$ cat config.mk
export PLATFORM = ihp-sg13g2
export DESIGN_NAME = mm_verify_ctl
export DESIGN_NICKNAME = d
export VERILOG_FILES = /design/src/rtl/mm_verify_ctl.sv
export SDC_FILE = /design/constraint.sdc
export NUM_CORES = 1
export LEC_CHECK = 0
export ABC_AREA = 1
export BUFFER_PORTS_ARGS = -buffer_cell sg13g2_buf_2
export CAP_MARGIN = 20
export CORE_AREA = 24 24 87 90
export CTS_BUF_LIST = sg13g2_buf_4 sg13g2_buf_8 sg13g2_buf_16
export CTS_CLUSTER_DIAMETER = 100
export DETAILED_ROUTE_END_ITERATION = 12
export DIE_AREA = 0 0 111 114
export PLACE_DENSITY = 0.82
export SYNTH_ARGS = -nofsm -noshare
export SYNTH_HDL_FRONTEND = slang
export SYNTH_SLANG_ARGS = --single-unit
$ cat constraint.sdc
create_clock -name clk -period 3.1 [get_ports clk]
set_input_delay 0.62 -clock clk [delete_from_list [all_inputs] [get_ports clk]]
set_output_delay 0.62 -clock clk [all_outputs]
set_load 0.05 [all_outputs]
$ cat src/rtl/mm_verify_ctl.sv
// mm_verify_ctl
// MAC Merge verify/respond controller. It runs the verify handshake with the
// link partner: send a verify mPacket, then wait a bounded number of timebase
// ticks for a respond mPacket. It retries up to VERIFY_LIMIT times before it
// declares failure. Independently of that handshake, it answers every
// received verify mPacket with a respond mPacket.
//
// Optional feature macro: MM_VERIFY_AUTORETRY_EN
//   When defined, VERIFY_FAIL waits RETRY_TICKS ticks and then restarts the
//   whole sequence from INIT_VERIFICATION. When undefined, VERIFY_FAIL is
//   terminal until a force condition occurs.
//
// Ports
//   clk, reset_n        clock and asynchronous active-low reset
//   reset_begin         MAC Merge reset request (level, forces init)
//   link_fail           link down (level, forces init)
//   disable_verify      management disable of verification (level, forces init)
//   p_enable            preemption enabled (low forces init)
//   tick                one-cycle timebase strobe
//   verify_time         verify timeout in ticks, sampled on timer load
//   send_v / send_v_ack verify mPacket request / transmitted pulse
//   send_r / send_r_ack respond mPacket request / transmitted pulse
//   rcv_v, rcv_r        received verify / respond mPacket pulses
//   verified            verification succeeded
//   verify_fail         verification failed
//   verify_cnt          verify mPackets sent, saturating at VERIFY_LIMIT
//   state               current verify state, for debug
module mm_verify_ctl #(
  parameter int VERIFY_LIMIT = 3,
  parameter int TIMER_W      = 8,
  parameter int RETRY_TICKS  = 100,
  localparam int CW          = $clog2(VERIFY_LIMIT + 1)
) (
  input  logic               clk,
  input  logic               reset_n,
  input  logic               reset_begin,
  input  logic               link_fail,
  input  logic               disable_verify,
  input  logic               p_enable,
  input  logic               tick,
  input  logic [TIMER_W-1:0] verify_time,
  output logic               send_v,
  input  logic               send_v_ack,
  output logic               send_r,
  input  logic               send_r_ack,
  input  logic               rcv_v,
  input  logic               rcv_r,
  output logic               verified,
  output logic               verify_fail,
  output logic [CW-1:0]      verify_cnt,
  output logic [2:0]         state
);

  typedef enum logic [2:0] {
    INIT_VERIFICATION = 3'b000,
    VERIFICATION_IDLE = 3'b001,
    SEND_VERIFY       = 3'b010,
    WAIT_FOR_RESPONSE = 3'b011,
    VERIFIED          = 3'b100,
    VERIFY_FAIL       = 3'b101
  } state_t;

  localparam logic [CW-1:0] LIMIT_C = CW'(VERIFY_LIMIT);

  state_t             state_q, state_d;
  logic [TIMER_W-1:0] timer_q, timer_d;
  logic [CW-1:0]      cnt_q, cnt_d;
  logic               force_init;
  logic               respond_clr;
  logic               expired;

  // Force conditions: anything here sends the verify machine back to init.
  // disable_verify is left out of the respond clear so the peer is still answered.
  assign force_init  = reset_begin | link_fail | disable_verify | ~p_enable;
  assign respond_clr = reset_begin | link_fail | ~p_enable;

  // The timer expires on the tick that takes it from 1 to 0. The zero check
  // only covers a timer that was loaded with zero (RETRY_TICKS = 0).
  assign expired = (timer_q == '0) || (tick && (timer_q == TIMER_W'(1)));

  // Next-state logic for the verify sequence, including the timer and the attempt counter.
  always_comb begin
    state_d = state_q;
    timer_d = timer_q;
    cnt_d   = cnt_q;
    if (force_init) begin
      state_d = INIT_VERIFICATION;
    end else begin
      case (state_q)
        INIT_VERIFICATION: state_d = VERIFICATION_IDLE;
        VERIFICATION_IDLE: state_d = SEND_VERIFY;
        SEND_VERIFY: begin
          if (send_v_ack) begin
            state_d = WAIT_FOR_RESPONSE;
            cnt_d   = (cnt_q < LIMIT_C) ? cnt_q + CW'(1) : cnt_q;
            timer_d = (verify_time == '0) ? TIMER_W'(1) : verify_time;
          end
        end
        WAIT_FOR_RESPONSE: begin
          if (rcv_r) begin
            state_d = VERIFIED;
          end else if (expired) begin
            if (cnt_q < LIMIT_C) begin
              state_d = VERIFICATION_IDLE;
            end else begin
              state_d = VERIFY_FAIL;
`ifdef MM_VERIFY_AUTORETRY_EN
              timer_d = TIMER_W'(RETRY_TICKS);
`endif
            end
          end else if (tick) begin
            timer_d = timer_q - TIMER_W'(1);
          end
        end
        VERIFIED: state_d = VERIFIED;
        VERIFY_FAIL: begin
`ifdef MM_VERIFY_AUTORETRY_EN
          if (expired) begin
            state_d = INIT_VERIFICATION;
          end else if (tick) begin
            timer_d = timer_q - TIMER_W'(1);
          end
`else
          state_d = VERIFY_FAIL;
`endif
        end
        default: state_d = INIT_VERIFICATION;
      endcase
    end
    // Clear the counter and the timer together with the state. Then the debug
    // state and verify_cnt read back as a consistent pair.
    if (state_d == INIT_VERIFICATION) begin
      cnt_d   = '0;
      timer_d = '0;
    end
  end

  // Verify state register. The status outputs are registered from the next
  // state, so each output lines up with the state it describes.
  always_ff @(posedge clk or negedge reset_n) begin
    if (!reset_n) begin
      state_q     <= INIT_VERIFICATION;
      timer_q     <= '0;
      cnt_q       <= '0;
      send_v      <= 1'b0;
      verified    <= 1'b0;
      verify_fail <= 1'b0;
    end else begin
      state_q     <= state_d;
      timer_q     <= timer_d;
      cnt_q       <= cnt_d;
      send_v      <= (state_d == SEND_VERIFY);
      verified    <= (state_d == VERIFIED);
      verify_fail <= (state_d == VERIFY_FAIL);
    end
  end

  // Respond request. A new rcv_v beats a simultaneous ack, so a verify that
  // arrives while a respond is leaving still gets its own answer.
  always_ff @(posedge clk or negedge reset_n) begin
    if (!reset_n) begin
      send_r <= 1'b0;
    end else if (respond_clr) begin
      send_r <= 1'b0;
    end else if (rcv_v) begin
      send_r <= 1'b1;
    end else if (send_r_ack) begin
      send_r <= 1'b0;
    end
  end

  assign verify_cnt = cnt_q;
  assign state      = state_q;

endmodule

$ cat ihp-sg13g2_excerpts/config.mk
# Excerpt of ihp-sg13g2/config.mk
# The design's config.mk overrides what is set with ?=.
export DONT_USE_CELLS += \
sg13g2_lgcp_1 \
sg13g2_sighold \
sg13g2_slgcp_1 \
sg13g2_dfrbp_2
export IO_PLACER_V ?= Metal2
export IO_PLACER_H ?= Metal3
export CORE_MARGIN ?= 17.5
export PLACE_DENSITY ?= 0.65
export MIN_ROUTING_LAYER    ?= Metal2
export MAX_ROUTING_LAYER    ?= Metal5
$ cat ihp-sg13g2_excerpts/tech.lef
# Excerpt of ihp-sg13g2/lef/sg13g2_tech.lef
LAYER Metal2
  TYPE ROUTING ;
  DIRECTION VERTICAL ;
  PITCH 0.48 ;
  WIDTH 0.20 ;
END Metal2
LAYER Metal3
  TYPE ROUTING ;
  DIRECTION HORIZONTAL ;
  PITCH 0.42 ;
  WIDTH 0.20 ;
END Metal3
LAYER Metal4
  TYPE ROUTING ;
  DIRECTION VERTICAL ;
  PITCH 0.48 ;
  WIDTH 0.20 ;
END Metal4
LAYER Metal5
  TYPE ROUTING ;
  DIRECTION HORIZONTAL ;
  PITCH 0.42 ;
  WIDTH 0.20 ;
END Metal5
# Excerpt of ihp-sg13g2/lef/sg13g2_stdcell.lef
SITE CoreSite
  CLASS CORE ;
  SIZE 0.48 BY 3.78 ;
END CoreSite
$ cat ihp-sg13g2_excerpts/setRC.tcl
# Excerpt of ihp-sg13g2/setRC.tcl
# kohm/um and pF/um, for estimates until the routed wires are extracted.
set_layer_rc -layer Metal2 -resistance 2.53519E-03 -capacitance 1.69121E-04
set_layer_rc -layer Metal3 -resistance 1.54329E-03 -capacitance 1.82832E-04
set_layer_rc -layer Metal4 -resistance 6.31424E-04 -capacitance 1.66454E-04
set_layer_rc -layer Metal5 -resistance 6.84051E-04 -capacitance 8.57431E-05
set_wire_rc -signal -resistance 2.07259E-03 -capacitance 1.73072E-04
set_wire_rc -clock -resistance 2.48603E-03 -capacitance 1.44812E-04
$ cat ihp-sg13g2_excerpts/cells.lib
/* An excerpt, not the whole library; the values are those that the flow read. It holds, for a
   selection of cell families, the type with the most total area after synthesis of the first run.
   It also covers part of the worst setup path after layout of the first run. Some of that path's
   arcs have their delay table, with only the index points near the path's slews and loads. The
   other tables are samples, cut to their first index points. Everything else is left out. */
/* ihp-sg13g2/lib/sg13g2_stdcell_typ_1p20V_25C.lib */
library (sg13g2_stdcell_typ_1p20V_25C) {
  delay_model : table_lookup;
  capacitive_load_unit (1,pf);
  leakage_power_unit : "1pW";
  time_unit : "1ns";
  voltage_unit : "1V";
  nom_temperature : 25;
  nom_voltage : 1.2;
  operating_conditions (sg13g2_stdcell_typ_1p20V_25C) {
    process : 1;
    temperature : 25;
    voltage : 1.2;
  }
  lu_table_template (TIMING_DELAY_7x7ds1) {
    variable_1 : input_net_transition;
    variable_2 : total_output_net_capacitance;
  }
  power_lut_template (passive_POWER_7x1ds1) {
    variable_1 : input_transition_time;
  }
  cell (sg13g2_a21oi_1) {
    area : 9.072;
    cell_leakage_power : 114.477;
    pin (Y) {
      direction : "output";
      function : "!((A1*A2)+B1)";
    }
    pin (A1) {
      direction : "input";
      capacitance : 0.00301392;
    }
    pin (A2) {
      direction : "input";
      capacitance : 0.00304949;
    }
    pin (B1) {
      direction : "input";
      capacitance : 0.00287829;
    }
  }
  cell (sg13g2_buf_2) {
    area : 9.072;
    pin (X) {
      direction : "output";
      function : "A";
      timing () {
        related_pin : "A";
        timing_sense : positive_unate;
        timing_type : combinational;
        cell_fall (TIMING_DELAY_7x7ds1) {
          index_1 ("0.0186, 0.0966");
          index_2 ("0.001, 0.0468");
          values ( \
            "0.0610477, 0.122568", \
            "0.0973287, 0.160149" \
          );
        }
      }
    }
    pin (A) {
      direction : "input";
      capacitance : 0.00261926;
    }
  }
  cell (sg13g2_dfrbpq_1) {
    area : 48.9888;
    cell_leakage_power : 510.516;
    pin (Q) {
      direction : "output";
      function : "IQ";
    }
    pin (CLK) {
      direction : "input";
      capacitance : 0.00276968;
      internal_power () {
        rise_power (passive_POWER_7x1ds1) {
          index_1 ("0.0186, 0.0966");
          values ( \
            "0.0110468, 0.0106605" \
          );
        }
      }
    }
    pin (D) {
      direction : "input";
      capacitance : 0.00141962;
    }
    pin (RESET_B) {
      direction : "input";
      capacitance : 0.00508666;
    }
    ff (IQ,IQN) {
      clear : "RESET_B'";
      clocked_on : "CLK";
      next_state : "D";
    }
  }
  cell (sg13g2_inv_1) {
    area : 5.4432;
    cell_leakage_power : 63.0032;
    pin (Y) {
      direction : "output";
      function : "!(A)";
    }
    pin (A) {
      direction : "input";
      capacitance : 0.00286745;
    }
  }
  cell (sg13g2_nand2_1) {
    area : 7.2576;
    pin (Y) {
      direction : "output";
      function : "!(A*B)";
      timing () {
        related_pin : "A";
        timing_sense : negative_unate;
        timing_type : combinational;
        cell_rise (TIMING_DELAY_7x7ds1) {
          index_1 ("0.0186, 0.0966");
          index_2 ("0.001, 0.0234, 0.039");
          values ( \
            "0.022718, 0.0868603, 0.130096", \
            "0.0437056, 0.129513, 0.174291" \
          );
        }
      }
    }
    pin (A) {
      direction : "input";
      capacitance : 0.00288593;
    }
    pin (B) {
      direction : "input";
      capacitance : 0.00297812;
    }
  }
  cell (sg13g2_nand2_2) {
    area : 10.8864;
    pin (Y) {
      direction : "output";
      function : "!(A*B)";
      timing () {
        related_pin : "A";
        timing_sense : negative_unate;
        timing_type : combinational;
        cell_fall (TIMING_DELAY_7x7ds1) {
          index_1 ("0.0966, 0.174");
          index_2 ("0.001, 0.0468");
          values ( \
            "0.0486642, 0.169885", \
            "0.0604594, 0.205843" \
          );
        }
      }
    }
    pin (A) {
      direction : "input";
      capacitance : 0.00559162;
    }
    pin (B) {
      direction : "input";
      capacitance : 0.00571313;
    }
  }
  cell (sg13g2_nand3_1) {
    area : 9.072;
    pin (Y) {
      direction : "output";
      function : "!(A*B*C)";
      timing () {
        related_pin : "B";
        timing_sense : negative_unate;
        timing_type : combinational;
        cell_fall (TIMING_DELAY_7x7ds1) {
          index_1 ("0.0186, 0.0966");
          index_2 ("0.001, 0.0234, 0.039");
          values ( \
            "0.0533148, 0.188643, 0.281644", \
            "0.0793009, 0.223065, 0.316535" \
          );
        }
      }
    }
    pin (A) {
      direction : "input";
      capacitance : 0.00287977;
    }
    pin (B) {
      direction : "input";
      capacitance : 0.00300949;
    }
    pin (C) {
      direction : "input";
      capacitance : 0.00297917;
    }
  }
  cell (sg13g2_nor2_1) {
    area : 7.2576;
    cell_leakage_power : 82.9235;
    pin (Y) {
      direction : "output";
      function : "!(A+B)";
      timing () {
        related_pin : "A";
        timing_sense : negative_unate;
        timing_type : combinational;
        cell_fall (TIMING_DELAY_7x7ds1) {
          index_1 ("0.0186, 0.0966");
          index_2 ("0.001, 0.0234, 0.039");
          values ( \
            "0.025147, 0.0766595, 0.111257", \
            "0.0514367, 0.123247, 0.160424" \
          );
        }
      }
    }
    pin (A) {
      direction : "input";
      capacitance : 0.00304068;
    }
    pin (B) {
      direction : "input";
      capacitance : 0.00291906;
    }
  }
  cell (sg13g2_nor2b_1) {
    area : 9.072;
    pin (Y) {
      direction : "output";
      function : "!(A+!B_N)";
      timing () {
        related_pin : "A";
        timing_sense : negative_unate;
        timing_type : combinational;
        cell_rise (TIMING_DELAY_7x7ds1) {
          index_1 ("0.0966, 0.174");
          index_2 ("0.001, 0.0234, 0.039");
          values ( \
            "0.0582541, 0.20336, 0.293643", \
            "0.0706163, 0.236802, 0.328509" \
          );
        }
        cell_fall (TIMING_DELAY_7x7ds1) {
          index_1 ("0.0186, 0.0966, 0.174");
          index_2 ("0.001, 0.0234, 0.039");
          values ( \
            "0.0218649, 0.0737125, 0.108211", \
            "0.0430792, 0.119788, 0.157283", \
            "0.0544813, 0.15415, 0.198173" \
          );
        }
      }
    }
    pin (A) {
      direction : "input";
      capacitance : 0.00292348;
    }
    pin (B_N) {
      direction : "input";
      capacitance : 0.00226593;
    }
  }
}
== After elaboration in Yosys (flattened, before gate mapping) ==
Index checks and enable logic that the tools add are counted.

* Add/subtract/negate cells: 2
* Multipliers: 0
* Divide/modulo/power cells: 0
* Order comparisons: 1
* Equal/unequal tests: 14
* Shift-type cells: 0
* Multiplexer cells: 22
* Bitwise logic cells: 5
* Reductions and logical operators: 13

{| class="wikitable"
|+ Operators by type and width
! kind !! count
|-
| 8-bit two-way mux || 7
|-
| 3-bit case mux with 6 select lines || 1
|-
| 8-bit logical NOT || 2
|-
| 8-bit case mux with 2 select lines || 1
|-
| 3-bit two-way mux || 5
|-
| 3-bit == test, second input constant || 4
|-
| 3-bit != test, second input constant || 4
|-
| 2-bit two-way mux || 5
|-
| 3-bit by 2-bit == test with 1-bit output, second input constant || 3
|-
| 8-bit by 1-bit == test with 1-bit output, second input constant || 1
|-
| 8-bit by 1-bit subtractor with 8-bit output, second input constant || 1
|-
| 3-bit logical NOT || 2
|-
| 6-bit AND reduction || 1
|-
| 2-bit nonzero test || 3
|-
| 3-bit nonzero test || 2
|-
| 1-bit OR || 4
|-
| 4-bit AND reduction || 1
|-
| 3-bit by 1-bit == test with 1-bit output, second input constant || 1
|-
| 1-bit two-way mux || 3
|-
| 2-bit by 1-bit adder with 2-bit output, second input constant || 1
|-
| 2-bit less-than comparator, second input constant || 1
|-
| 2-bit by 1-bit != test with 1-bit output, second input constant || 1
|-
| 1-bit logical AND || 1
|-
| 1-bit logical OR || 1
|-
| 1-bit NOT || 1
|}

* Register bits after elaboration: 17
* Bits in latches: 0
* Bits in writable memories: 0
* ROM bits: 0
* Input port bits: 19
* Output and inout bits: 9
* Word-level logic and storage cells: 64
* Memories kept: 0

== Longest topological paths before layout ==
Gate-level depths: netlist of the first run.

* Depth after elaboration: 10
* Mapped depth: 10
* Depth with buffers taken out: 10

== Worst setup path before layout of the first run ==
No wires, ideal clock.

* Path kind: input -> register
* Start: input tick
* End: register timer_q[0]
* Setup time: 0.124 ns
* Data arrival time: 1.209 ns
* Data required time: 2.976 ns
* Setup slack: 1.766 ns
* Stages: 9
* Buffers on the path: 0
* Cells stage by stage: nand3_1 -> nor2b_1 -> nand2_1 -> nand3_1 -> nand2_2 -> nand2_2 -> nand2_2 -> nor2_2 -> nor2_1

* Cells in the longest elaborated chain, start to end: 9
* Elaborated cells on any way between the ends: 15
* Those cells by class: eq/ne (5); mux (5); reduce/logical (5)

{| class="wikitable"
|+ RTL lines
! what !! line !! RTL
|-
| from (decl) || 40 || <nowiki>input logic tick,</nowiki>
|-
| 1-bit logical AND || 79 || <nowiki>assign expired = (timer_q == '0) || (tick && (timer_q == TIMER_W'(1)));</nowiki>
|-
| 1-bit logical OR || 79 ||
|-
| 3-bit two-way mux || 102 || <nowiki>end else if (expired) begin</nowiki>
|-
| 3-bit two-way mux || 100 || <nowiki>if (rcv_r) begin</nowiki>
|-
| 3-bit case mux with 6 select lines || 89 || <nowiki>case (state_q)</nowiki>
|-
| 3-bit two-way mux || 86 || <nowiki>if (force_init) begin</nowiki>
|-
| 3-bit logical NOT || 132 || <nowiki>if (state_d == INIT_VERIFICATION) begin</nowiki>
|-
| 3-bit != test (no source line), or another cell as far along || -- ||
|-
| 6-bit AND reduction (no source line) || -- ||
|-
| to (signal assigned) || 150 || <nowiki>timer_q <= timer_d;</nowiki>
|-
| to (decl) || 66 || <nowiki>logic [TIMER_W-1:0] timer_q, timer_d;</nowiki>
|}

Several ways; a longest one is shown, not always the timed one.
A chain may end at the register's enable or synchronous reset.

== Worst setup path in the final report of the first run ==
* Start: input tick
* End: register timer_q[1]

The elaborated chain is that of the path after synthesis.

== The excerpt's cells in the synthesized netlist of the first run ==
{| class="wikitable"
|+ Cells by type
! library cell !! count !! total area (um^2)
|-
| dfrbpq_1 || 17 || 832.8
|-
| nor2_1 || 32 || 232.2
|-
| inv_1 || 27 || 147.0
|-
| a21oi_1 || 15 || 136.1
|-
| nand2_1 || 15 || 108.9
|-
| nand2_2 || 8 || 87.1
|-
| nor2b_1 || 9 || 81.6
|-
| nand3_1 || 5 || 45.4
|-
| buf_2 || 1 || 9.1
|-
| other types (10) || 30 || 304.8
|-
| total || 159 || 1,984.9
|}

== Worst setup path after layout of the first run, arc by arc ==
With extracted wires. A load is pins plus wire; the timer also models wire resistance, so a delay can differ from the table's value at that load.

* Path kind: input -> register
* Input arrival: 0.6200 ns

{| class="wikitable"
|+ Arc by arc
! library cell !! timing arc !! edge in and out !! wire delay to the input (ns) !! input slew (ns) !! fanout !! output load (pF) !! arc delay (ns) !! arrival at the output (ns)
|-
| buf_2 || A->X || fall->fall || 0.0000 || 0.0001 || 2 || 0.0128 || 0.0681 || 0.6882
|-
| nand3_1 || C->Y || fall->rise || 0.0001 || 0.0312 || 1 || 0.0049 || 0.0479 || 0.7361
|-
| nor2b_1 || A->Y || rise->fall || 0.0001 || 0.0516 || 1 || 0.0038 || 0.0385 || 0.7747
|-
| nand2_1 || A->Y || fall->rise || 0.0000 || 0.0259 || 1 || 0.0084 || 0.0466 || 0.8213
|-
| nand3_1 || B->Y || rise->fall || 0.0001 || 0.0463 || 3 || 0.0169 || 0.1607 || 0.9821
|-
| nand2_2 || A->Y || fall->rise || 0.0001 || 0.1584 || 3 || 0.0114 || 0.0711 || 1.0533
|-
| buf_1 || A->X || rise->rise || 0.0001 || 0.0559 || 7 || 0.0346 || 0.1627 || 1.2161
|-
| nand2_2 || A->Y || rise->fall || 0.0002 || 0.1466 || 8 || 0.0330 || 0.1517 || 1.3680
|-
| nor2b_1 || A->Y || fall->rise || 0.0004 || 0.1289 || 1 || 0.0048 || 0.0897 || 1.4581
|-
| nor2_1 || A->Y || rise->fall || 0.0000 || 0.0753 || 1 || 0.0069 || 0.0617 || 1.5198
|-
| nor2_1 || B->Y || fall->rise || 0.0001 || 0.0411 || 1 || 0.0018 || 0.0472 || 1.5671
|}

* Data arrival time: 1.5671 ns
* Data required time: 3.1625 ns
* Setup slack: 1.5954 ns

==> results of run 1 <==
==> cell type report <==
class | instances | area share
multi-input cells | 113 | 0.420
flip-flops and latches | 17 | 0.354
repair buffers | 34 | 0.126
inverters | 27 | 0.0625
clock buffers | 5 | 0.0308
clock inverters | 3 | 0.00694
==> worst max-delay path: stages <==
cell and delay [ns]:
buf_2 0.07, nand3_1 0.05, nor2b_1 0.04, nand2_1 0.05, nand3_1 0.16, nand2_2 0.07, buf_1 0.16, nand2_2 0.15
nor2b_1 0.09, nor2_1 0.06, nor2_1 0.05
==> stage by stage <==
stage          instance area, µm²  setup slack [ns]  cells  hold slack (ns)
6_report                     2350              1.60    199            0.321
5_1_grt                      2350              1.48    199            0.357
4_1_cts                      2350              1.61    199            0.326
3_5_place_dp                 2260              1.42    191            0.314
3_3_place_gp                 2260              1.43    191            0.308
2_1_floorplan                1980              1.77    159            0.346
==> cells by family (layout without fill, tap and decap cells) <==
group,after synthesis,after routing
buffers and inverters,29,69
XOR/XNOR,3,3
AO/OA/AOI/OAI,26,26
flip-flops,17,17
AND/OR/NAND/NOR,84,84
==> state kept, by name, indices dropped and copies added (netlist names) <==
name         flops
send_r           1
send_v           1
state            3
timer_q          8
verified         1
verify_cnt       2
verify_fail      1
==> routing by layer <==
| layer | track usage | part of all wire |
|---|---|---|
| Metal5 | 0 | 0 |
| Metal4 | 0.00116 | 0.042 |
| Metal3 | 0.0730 | 0.43 |
| Metal2 | 0.138 | 0.53 |
==> synth_stat cells <==
cell type and number:
nor2_1 32, inv_1 27, dfrbpq_1 17, a21oi_1 15, nand2_1 15, nor2b_1 9
o21ai_1 9, nand2_2 8, nand3_1 5, nor2_2 5, nor3_1 5, xnor2_1 3
and2_1 2, nand2b_1 2, a21oi_2 1, a22oi_1 1, buf_1 1, buf_2 1
nor4_1 1
==> how the worst max path moves through the flow <==
stage | to
after floorplan | timer_q[0]
after global placement | timer_q[2]
after detailed placement | timer_q[0]
after CTS | timer_q[0]
after global routing | timer_q[7]
final | timer_q[1]
==> power by group through the flow <==
stage / logic, mW / registers (mW) / clock network (mW)
6_report: 0.0225 / 0.297 / 0.115
3_5_place_dp: 0.0222 / 0.301 / 0
3_3_place_gp: 0.0213 / 0.301 / 0
2_1_floorplan: 0.00742 / 0.302 / 0
4_1_cts: 0.0224 / 0.297 / 0.117
5_1_grt: 0.0246 / 0.297 / 0.128
==> key figures, run 1 <==
Run status
  – Status: finished, final reports clean

Min path
  – Worst Hold Class: register to register
  – WHS Endpoint: send_r
  – Hold depth: 2
  – Hold_sp: send_r

GRT
  – GRT Total Usage: 0.0508
  – Largest net degree at the start of global routing: 9
  – GRT overflow: 0
  – Initial antenna violation count: 0
  – Vias in the first global route: 1100
  – Global-route wire length before repair: roughly 7000 µm

Synthesis
  – Avg Cell Area, Syn: around 12 µm²
  – Synth cell types: 19
  – Syn_nets: ~180
  – Compound-cell area share of the yosys netlist: 0.122
  – Syn Inst Count: ~160
  – Post-synthesis mux area share: 0
  – #FFs+latches synth: 17
  – XOR/XNOR Fraction of Synth Area: 0.0219
  – Ys Warns: 1
  – Area leader, netlist: dfrbpq_1
  – Mapped Area: a little under 2000 µm²
  – Share of Yosys cell area claimed by the top area cell type: 0.420
  – Simple-Gate Fraction of Synth Area: 0.354
  – Main combinational cell family by area after synthesis: simple AND/OR/NAND/NOR gates
  – Post-synthesis sequential area ratio: 0.420
  – Synth area leaders: dfrbpq_1 (42%), nor2_1 (12%), inv_1 (7.4%)

Timing
  – Max-slew headroom: 0.911
  – Max-fanout violation count: 0
  – Unrepaired setup endpoints after global routing: false
  – Setup Viol. Count Final: 0
  – Tmin final: between 1.5 and 2 ns
  – Max Slew Vio Count: 0
  – Fmax: between 600 and 700 MHz
  – Final Hold Fails: 0
  – Post-Route Setup TNS: 0 ns
  – Worst Tran Pin Value: about 0.22 ns
  – Clock skew: roughly 0.0078 ns
  – Part of the cycle the worst path needs: 0.485

Job
  – Max-capacitance violation count: 0

Clock network
  – Post-CTS sizing: 0
  – Num CTS Buffers: 5
  – Clock sinks: 17
  – Clock tree buffer depth: 2
  – Setup bufs post-CTS: 0
  – CTS hold repair buffers: 0
  – H-tree lvl count: 2
  – Worst-Skew Late Latency: 0.19 ns
  – CTS tree: done
  – Root buf cell: buf_4
  – Clk slew on worst S/H paths: around 0.040 ns

Layout
  – Most frequent cells in the layout: nor2_1 (32), inv_1 (30), buf_2 (27)
  – P&R area growth vs syn: 18.6%
  – Fill count: about 230
  – Fin nets: around 220
  – Multi-input gate area: around 1000 µm²
  – Ratio of cells with drive above 1 in the final layout: 0.231
  – Seq. cell area: between 800 and 900 µm²
  – Commonest non-fill, non-tap cell in the layout: nor2_1
  – Ant diodes: 0
  – Final Util: 0.619

Die
  – CORE AREA: ~3800 µm²
  – Die Width: between 100 and 150 µm
  – # rows: 16
  – Initial core utilization: 0.522
  – IO Count: 28
  – Die H: 114 µm
  – Die area: approximately 13000 µm²
  – Tapcells: 0

Routing
  – Vias per cell: about 5.6
  – Initial drt markers: 132
  – Via Count: ~1100
  – Routed Antenna Nets: 0
  – First-pass DRT Iterations: 4
  – Final wirelength: 4230 µm
  – Wire length on Metal2: about 2200 µm
  – DRC Markers: 0
  – Routed length on Metal4: between 150 and 200 µm
  – WL per Instance: between 20 and 25 µm
  – Metal3 WL: 1800 µm

Power and ir drop
  – Combinational power share: 0.052
  – Final Power: about 0.43 mW
  – Internal power: around 0.37 mW
  – Peak VDD IR: 1.85 mV
  – Clk network pwr share: 0.265
  – Power per cell area: 185 nW/µm²
  – Sequential cell fraction of total power: 0.684
  – LEAKAGE: 98.4 nW
  – Switching Share: 0.149
  – Psw: between 0.06 and 0.07 mW

Worst setup path
  – Reg-to-reg endpoint: timer_q[4]
  – Critical path origin: tick
  – CP endpoint kind: register
  – Data arrival, critical path: 1.57 ns
  – CP startpoint kind: input pin
  – Critical path type: input pin to register
  – Reg2Reg Setup Slack: 1.66 ns
  – Worst R2R Path Depth: 10
  – Worst-path maximum fanout: 8
  – Reg2reg start: state[0]
  – Worst EP required: between 3 and 4 ns

Place
  – Port Buffers: 27
  – Final GP Congestion: ~0.54
  – Detailed placement HPWL: 3550 µm
Note: power is estimated with default switching activity, not from simulation.
==> run 2, diff against run 1 <==
==> constraint.sdc (replaced) <==
create_clock -name clk -period 1.4 [get_ports clk]
set_input_delay 0.28 -clock clk [delete_from_list [all_inputs] [get_ports clk]]
set_output_delay 0.28 -clock clk [all_outputs]
set_load 0.05 [all_outputs]
==> run 2 against run 1 <==
Sequential cell count unchanged. Power up 120%. Register-to-register slack worse by 1.5 ns. Via count down 4.4%. Global-route usage down 0.46 points. Clock skew down 0.0035 ns. Worst setup slack worse by 1.4 ns. Combinational power up 120%. Hold slack worse by 0.067 ns. Non-clock buffer count up 1. Die area unchanged. Critical endpoint is now timer_q[5]. Largest cell class unchanged. Highest routed layer unchanged.
==> key figures, run 2 (synthesized netlist as in run 1, its figures left out) <==
Run status
  – Status: finished, final reports clean

Clock network
  – Clock tree buffer depth: 2
  – Worst-Skew Late Latency: 0.19 ns
  – Clk slew on worst S/H paths: 0.04 ns
  – Setup bufs post-CTS: 0
  – Num CTS Buffers: 5
  – Clock sinks: 17
  – CTS tree: done
  – Root buf cell: buf_4
  – H-tree lvl count: 2

Worst setup path
  – Critical path origin: timer_q[2]
  – Data arrival, critical path: roughly 1.3 ns
  – Critical path type: register to register
  – Reg-to-reg endpoint: timer_q[5]
  – Worst EP required: approximately 1.5 ns
  – Stages on worst setup path: 10
  – Reg2Reg Setup Slack: 0.16 ns
  – CP dominant cell by count: nand2_2
  – Buf/Inv on CP: 1
  – Worst-path maximum fanout: 6
  – Slowest CP cell: dfrbpq_1
  – Top delay family on crit path: simple AND/OR/NAND/NOR gates
  – Reg2reg start: timer_q[2]
  – Cell Chain, Critical Path: nor2_2 > nand2_2 > nor2_2 > nand2_2 > nand3_1 > nand2_2 > buf_1 > a21oi_1 > nor2_1 > nor2_1
  – CP startpoint kind: register
  – CP endpoint: timer_q[5]
  – Worst R2R Path Depth: 10
  – CP endpoint kind: register
  – Critical Path Max Stage Delay: around 0.20 ns

Place
  – Detailed placement HPWL: approximately 3200 µm
  – Placed insts: 192
  – Final GP Congestion: ~0.54
  – Placement-stage cell area: 2290 µm²
  – Port Buffers: 27

GRT
  – Vias in the first global route: between 1000 and 1500
  – Global-route wire length before repair: between 6000 and 7000 µm
  – GRT Total Usage: 0.0462
  – Initial antenna violation count: 0
  – Largest net degree at the start of global routing: 9
  – GRT overflow: 0

Die
  – Initial core utilization: 0.522
  – Tapcells: 0
  – IO Count: 28
  – CORE AREA: ~3800 µm²
  – # rows: 16
  – Die Width: between 100 and 150 µm
  – Die H: 114 µm
  – Die area: around 13000 µm²

Routing
  – Routed Antenna Nets: 0
  – First-pass DRT Iterations: 4
  – Via Count: between 1000 and 1500
  – Vias per cell: roughly 5.3
  – Initial drt markers: 80
  – WL per Instance: approximately 19 µm
  – DRC Markers: 0
  – Final wirelength: approximately 3800 µm

Power and ir drop
  – LEAKAGE: ~100 nW
  – Peak VDD IR: between 5 and 6 mV
  – Power per cell area: approximately 400 nW/µm²
  – Final Power: roughly 0.96 mW

Timing
  – Final Hold Fails: 0
  – Post-Route Setup TNS: 0 ns
  – Setup Viol. Count Final: 0
  – Part of the cycle the worst path needs: 0.886
  – Worst Tran Pin Value: approximately 0.24 ns
  – Max Slew Vio Count: 0
  – Fmax: 806 MHz
  – Clock skew: roughly 0.0043 ns
  – Max-slew headroom: 0.905
  – Tmin final: approximately 1.2 ns
  – Hold_ws: around 0.25 ns
  – Unrepaired setup endpoints after global routing: false
  – Max-fanout violation count: 0

Layout
  – Post-Layout Cell Count: 200
  – Largest register FFs: 8
  – Commonest non-fill, non-tap cell in the layout: nor2_1
  – Finished Cell Area: 2380 µm²
  – Fin nets: roughly 220
  – P&R area growth vs syn: 19.8%
  – Most frequent cells in the layout: nor2_1 (32), inv_1 (30), buf_2 (28)
  – Ant diodes: 0
  – Reg with most FFs: timer_q
  – Ratio of cells with drive above 1 in the final layout: 0.240

Min path
  – Worst Hold Class: input pin to register

Job
  – Max-capacitance violation count: 0
## run 2: cell types whose count changed in the layout (fill, tap and decap cells not counted)
| cell | previous run | this run |
|---|---|---|
| buf_1 | 7 | 6 |
| buf_2 | 27 | 28 |
| buf_8 | 0 | 1 |
## run 2: area by class of cell
cell class / count / area, µm²
inverter: 27 / 147
clock inverter: 3 / 16.3
clock buffer: 5 / 72.6
timing repair buffer: 35 / 321
sequential: 17 / 833
multi-input combinational: 113 / 989
fill: 207 / 1420
## run 2: how the worst min path moves through the flow
stage	startpoint	cells after the start	end
after floorplan	timer_q[3]	4	timer_q[3]
after global placement	send_r	2	send_r
after detailed placement	verify_cnt[1]	2	verify_cnt[1]
after CTS	rcv_v	3	send_r
after global routing	rcv_v	3	send_r
final	rcv_v	3	send_r
## run 2: timing repair
action,in CTS,in global routing
resized for setup,0,1
endpoints found under the hold margin,0,0
setup endpoints to repair,0,1
hold buffers,0,0
## run 2: metal layers
metal	routed length, µm	GRT usage	vias up
Metal1	-	-	589
Metal2	1860	0.114	446
Metal3	1820	0.0756	23
Metal4	107	0	0
Metal5	0	0	-
## run 2: where the power goes
| part | switching (mW) | total (mW) | internal, mW |
|---|---|---|---|
| sequential | 0.00101 | 0.658 | 0.657 |
| combinational | 0.0242 | 0.0498 | 0.0255 |
| clock | 0.117 | 0.255 | 0.137 |
## run 2: per-stage QoR
stage	setup WS (ns)	util
floorplan	0.212	-
global placement	0.166	0.602
detailed placement	0.158	0.602
CTS	0.137	0.625
global route	0.00743	0.625
finish	0.160	0.625
## run 2: worst reg2reg max path, delay by kind of cell, from the launching register on
kind                   cells  stage delay, ns
DFF                        1            0.20
AOI/OAI and AO/OA          1            0.08
and+or+nand+nor            8            0.70
buffers and inverters      1            0.13
==> run 3, diff against run 2 <==
--- a/config.mk
+++ b/config.mk
@@ -8,12 +8,12 @@
 export ABC_AREA = 1
 export BUFFER_PORTS_ARGS = -buffer_cell sg13g2_buf_2
 export CAP_MARGIN = 20
-export CORE_AREA = 24 24 87 90
+export CORE_MARGIN = 20
+export CORE_UTILIZATION = 35
 export CTS_BUF_LIST = sg13g2_buf_4 sg13g2_buf_8 sg13g2_buf_16
 export CTS_CLUSTER_DIAMETER = 100
 export DETAILED_ROUTE_END_ITERATION = 12
-export DIE_AREA = 0 0 111 114
-export PLACE_DENSITY = 0.82
+export PLACE_DENSITY = 0.62
 export SYNTH_ARGS = -nofsm -noshare
 export SYNTH_HDL_FRONTEND = slang
 export SYNTH_SLANG_ARGS = --single-unit
==> run 3 against run 2 <==
Sequential power about the same. Sequential cell count unchanged. Clock skew about the same. Hold slack better by 0.0023 ns. Sequential share of layout area up 0.13 points. Register-to-register slack about the same. Utilization down 18 points. Power down 0.71%. Fmax down 1.1%. Critical path depth up 1. Via count up 2.1%. Design area down 0.38%. Largest power group unchanged. Highest routed layer unchanged.
==> key figures, run 3 (synthesized netlist as in run 1, its figures left out) <==
Worst setup path
  – Worst EP required: about 1.5 ns
  – Worst-path maximum fanout: 8
  – CP startpoint kind: register
  – Critical path type: register to register
  – CP endpoint kind: register
  – Data arrival, critical path: around 1.3 ns

Place
  – Post-placement setup slack: about 0.11 ns
  – Placed insts: between 150 and 200
  – Final GP Congestion: between 0.5 and 0.6
  – Detailed placement HPWL: between 3000 and 4000 µm
  – Port Buffers: 27

GRT
  – Global-route wire length before repair: 6590 µm
  – Initial antenna violation count: 0
  – Vias in the first global route: ~1100
  – Largest net degree at the start of global routing: 9
  – Metal4 usage: 0.000704
  – GRT overflow: 0
  – GRT Total Usage: 0.0448
  – GR Util Metal3: 0.0751
  – Metal2 usage: 0.107
  – GRT busiest layer: Metal2

Routing
  – DRC Markers: 0
  – First-pass DRT Iterations: 4
  – Initial drt markers: 43
  – Final wirelength: between 4000 and 5000 µm
  – Via Count: approximately 1100
  – WL per Instance: just over 20 µm
  – Vias per cell: between 5 and 6
  – Routed Antenna Nets: 0

Layout
  – Ratio of cells with drive above 1 in the final layout: 0.234
  – Reg with most FFs: timer_q
  – Most frequent cells in the layout: nor2_1 (32), inv_1 (30), buf_2 (28)
  – Fill count: approximately 350
  – Fin nets: between 200 and 250
  – Largest register FFs: 8
  – Post-Layout Cell Count: between 200 and 250
  – Ant diodes: 0
  – P&R area growth vs syn: 19.4%
  – Commonest non-fill, non-tap cell in the layout: nor2_1

Timing
  – Max-slew headroom: 0.922
  – Final WS setup: between 0.1 and 0.15 ns
  – Part of the cycle the worst path needs: 0.896
  – Max-fanout violation count: 0
  – Clock skew: about 0.0046 ns
  – Worst Tran Pin Value: approximately 0.19 ns
  – Unrepaired setup endpoints after global routing: false
  – Post-Route Setup TNS: 0 ns
  – Final Hold Fails: 0
  – Tmin final: around 1.3 ns
  – Max Slew Vio Count: 0
  – Setup Viol. Count Final: 0
  – Fmax: 797 MHz

Min path
  – Worst Hold Class: input pin to register

Run status
  – Status: finished, final reports clean

Clock network
  – Clock sinks: 17
  – Worst-Skew Late Latency: 0.19 ns
  – Root buf cell: buf_4
  – Clk slew on worst S/H paths: ~0.04 ns
  – Post-CTS sizing: 0
  – CTS hold repair buffers: 0
  – Setup bufs post-CTS: 0
  – H-tree lvl count: 2
  – Num CTS Buffers: 5
  – Clock tree buffer depth: 2
  – CTS tree: done

Die
  – Die area: 13300 µm²
  – Die H: between 100 and 150 µm
  – Die Width: between 100 and 150 µm
  – CORE AREA: between 5000 and 6000 µm²
  – IO Count: 28
  – Tapcells: 0
  – Initial core utilization: 0.369
  – # rows: 19

Power and ir drop
  – Peak VDD IR: 2.90 mV
  – Power per cell area: just over 400 nW/µm²
  – Final Power: 0.956 mW
  – LEAKAGE: 195 nW

Job
  – Max-capacitance violation count: 0
## run 3: cell type report
cell class	instances	area, µm²	area share
multi-input combinational	113	989	0.417
clock buffer	5	72.6	0.0306
clock inverter	3	16.3	0.00689
inverter	27	147	0.0620
sequential	17	833	0.351
timing repair buffer	36	312	0.132
## run 3: path summary, 6_finish.rpt
path / from / depth (start not counted) / to / slack, ns
setup / recovery: timer_q[2] / 11 / timer_q[7] / 0.15
hold / removal: rcv_v / 3 / send_r / 0.26
setup reg to reg: timer_q[2] / 11 / timer_q[7] / 0.15
hold reg to reg: send_r / 2 / send_r / 0.33
max in group asynchronous: reset_n / 2 / timer_q[0] / 0.85
min in group asynchronous: reset_n / 1 / verify_cnt[0] / 0.29
## run 3: power breakdown
group          internal, mW  switching, mW
clock network         0.137          0.111
logic                0.0243         0.0245
registers             0.658       0.000986
## run 3: through the flow
stage | utilization | cell area [µm²] | hold WS, ns
floorplan | - | 1980 | 0.346
global placement | 0.424 | 2280 | 0.316
detailed placement | 0.424 | 2280 | 0.318
CTS | 0.441 | 2370 | 0.249
global route | 0.441 | 2370 | 0.249
finish | 0.441 | 2370 | 0.257
## run 3: worst max-delay path, cell delays in order (launching register included)
cell and delay (ns):
dfrbpq_1 0.20, nor2_2 0.11, nand2_2 0.08, nor2_2 0.10, nand2_2 0.07, nand3_1 0.09, nand2_2 0.06, nand2_2 0.05
nand2_2 0.06, nor2_2 0.09, buf_1 0.16, nor2_1 0.07
## run 3: metal layers
layer,wire length (µm),vias up
Metal1,-,590
Metal2,1960,464
Metal3,2000,26
Metal4,114,0
Metal5,0,-
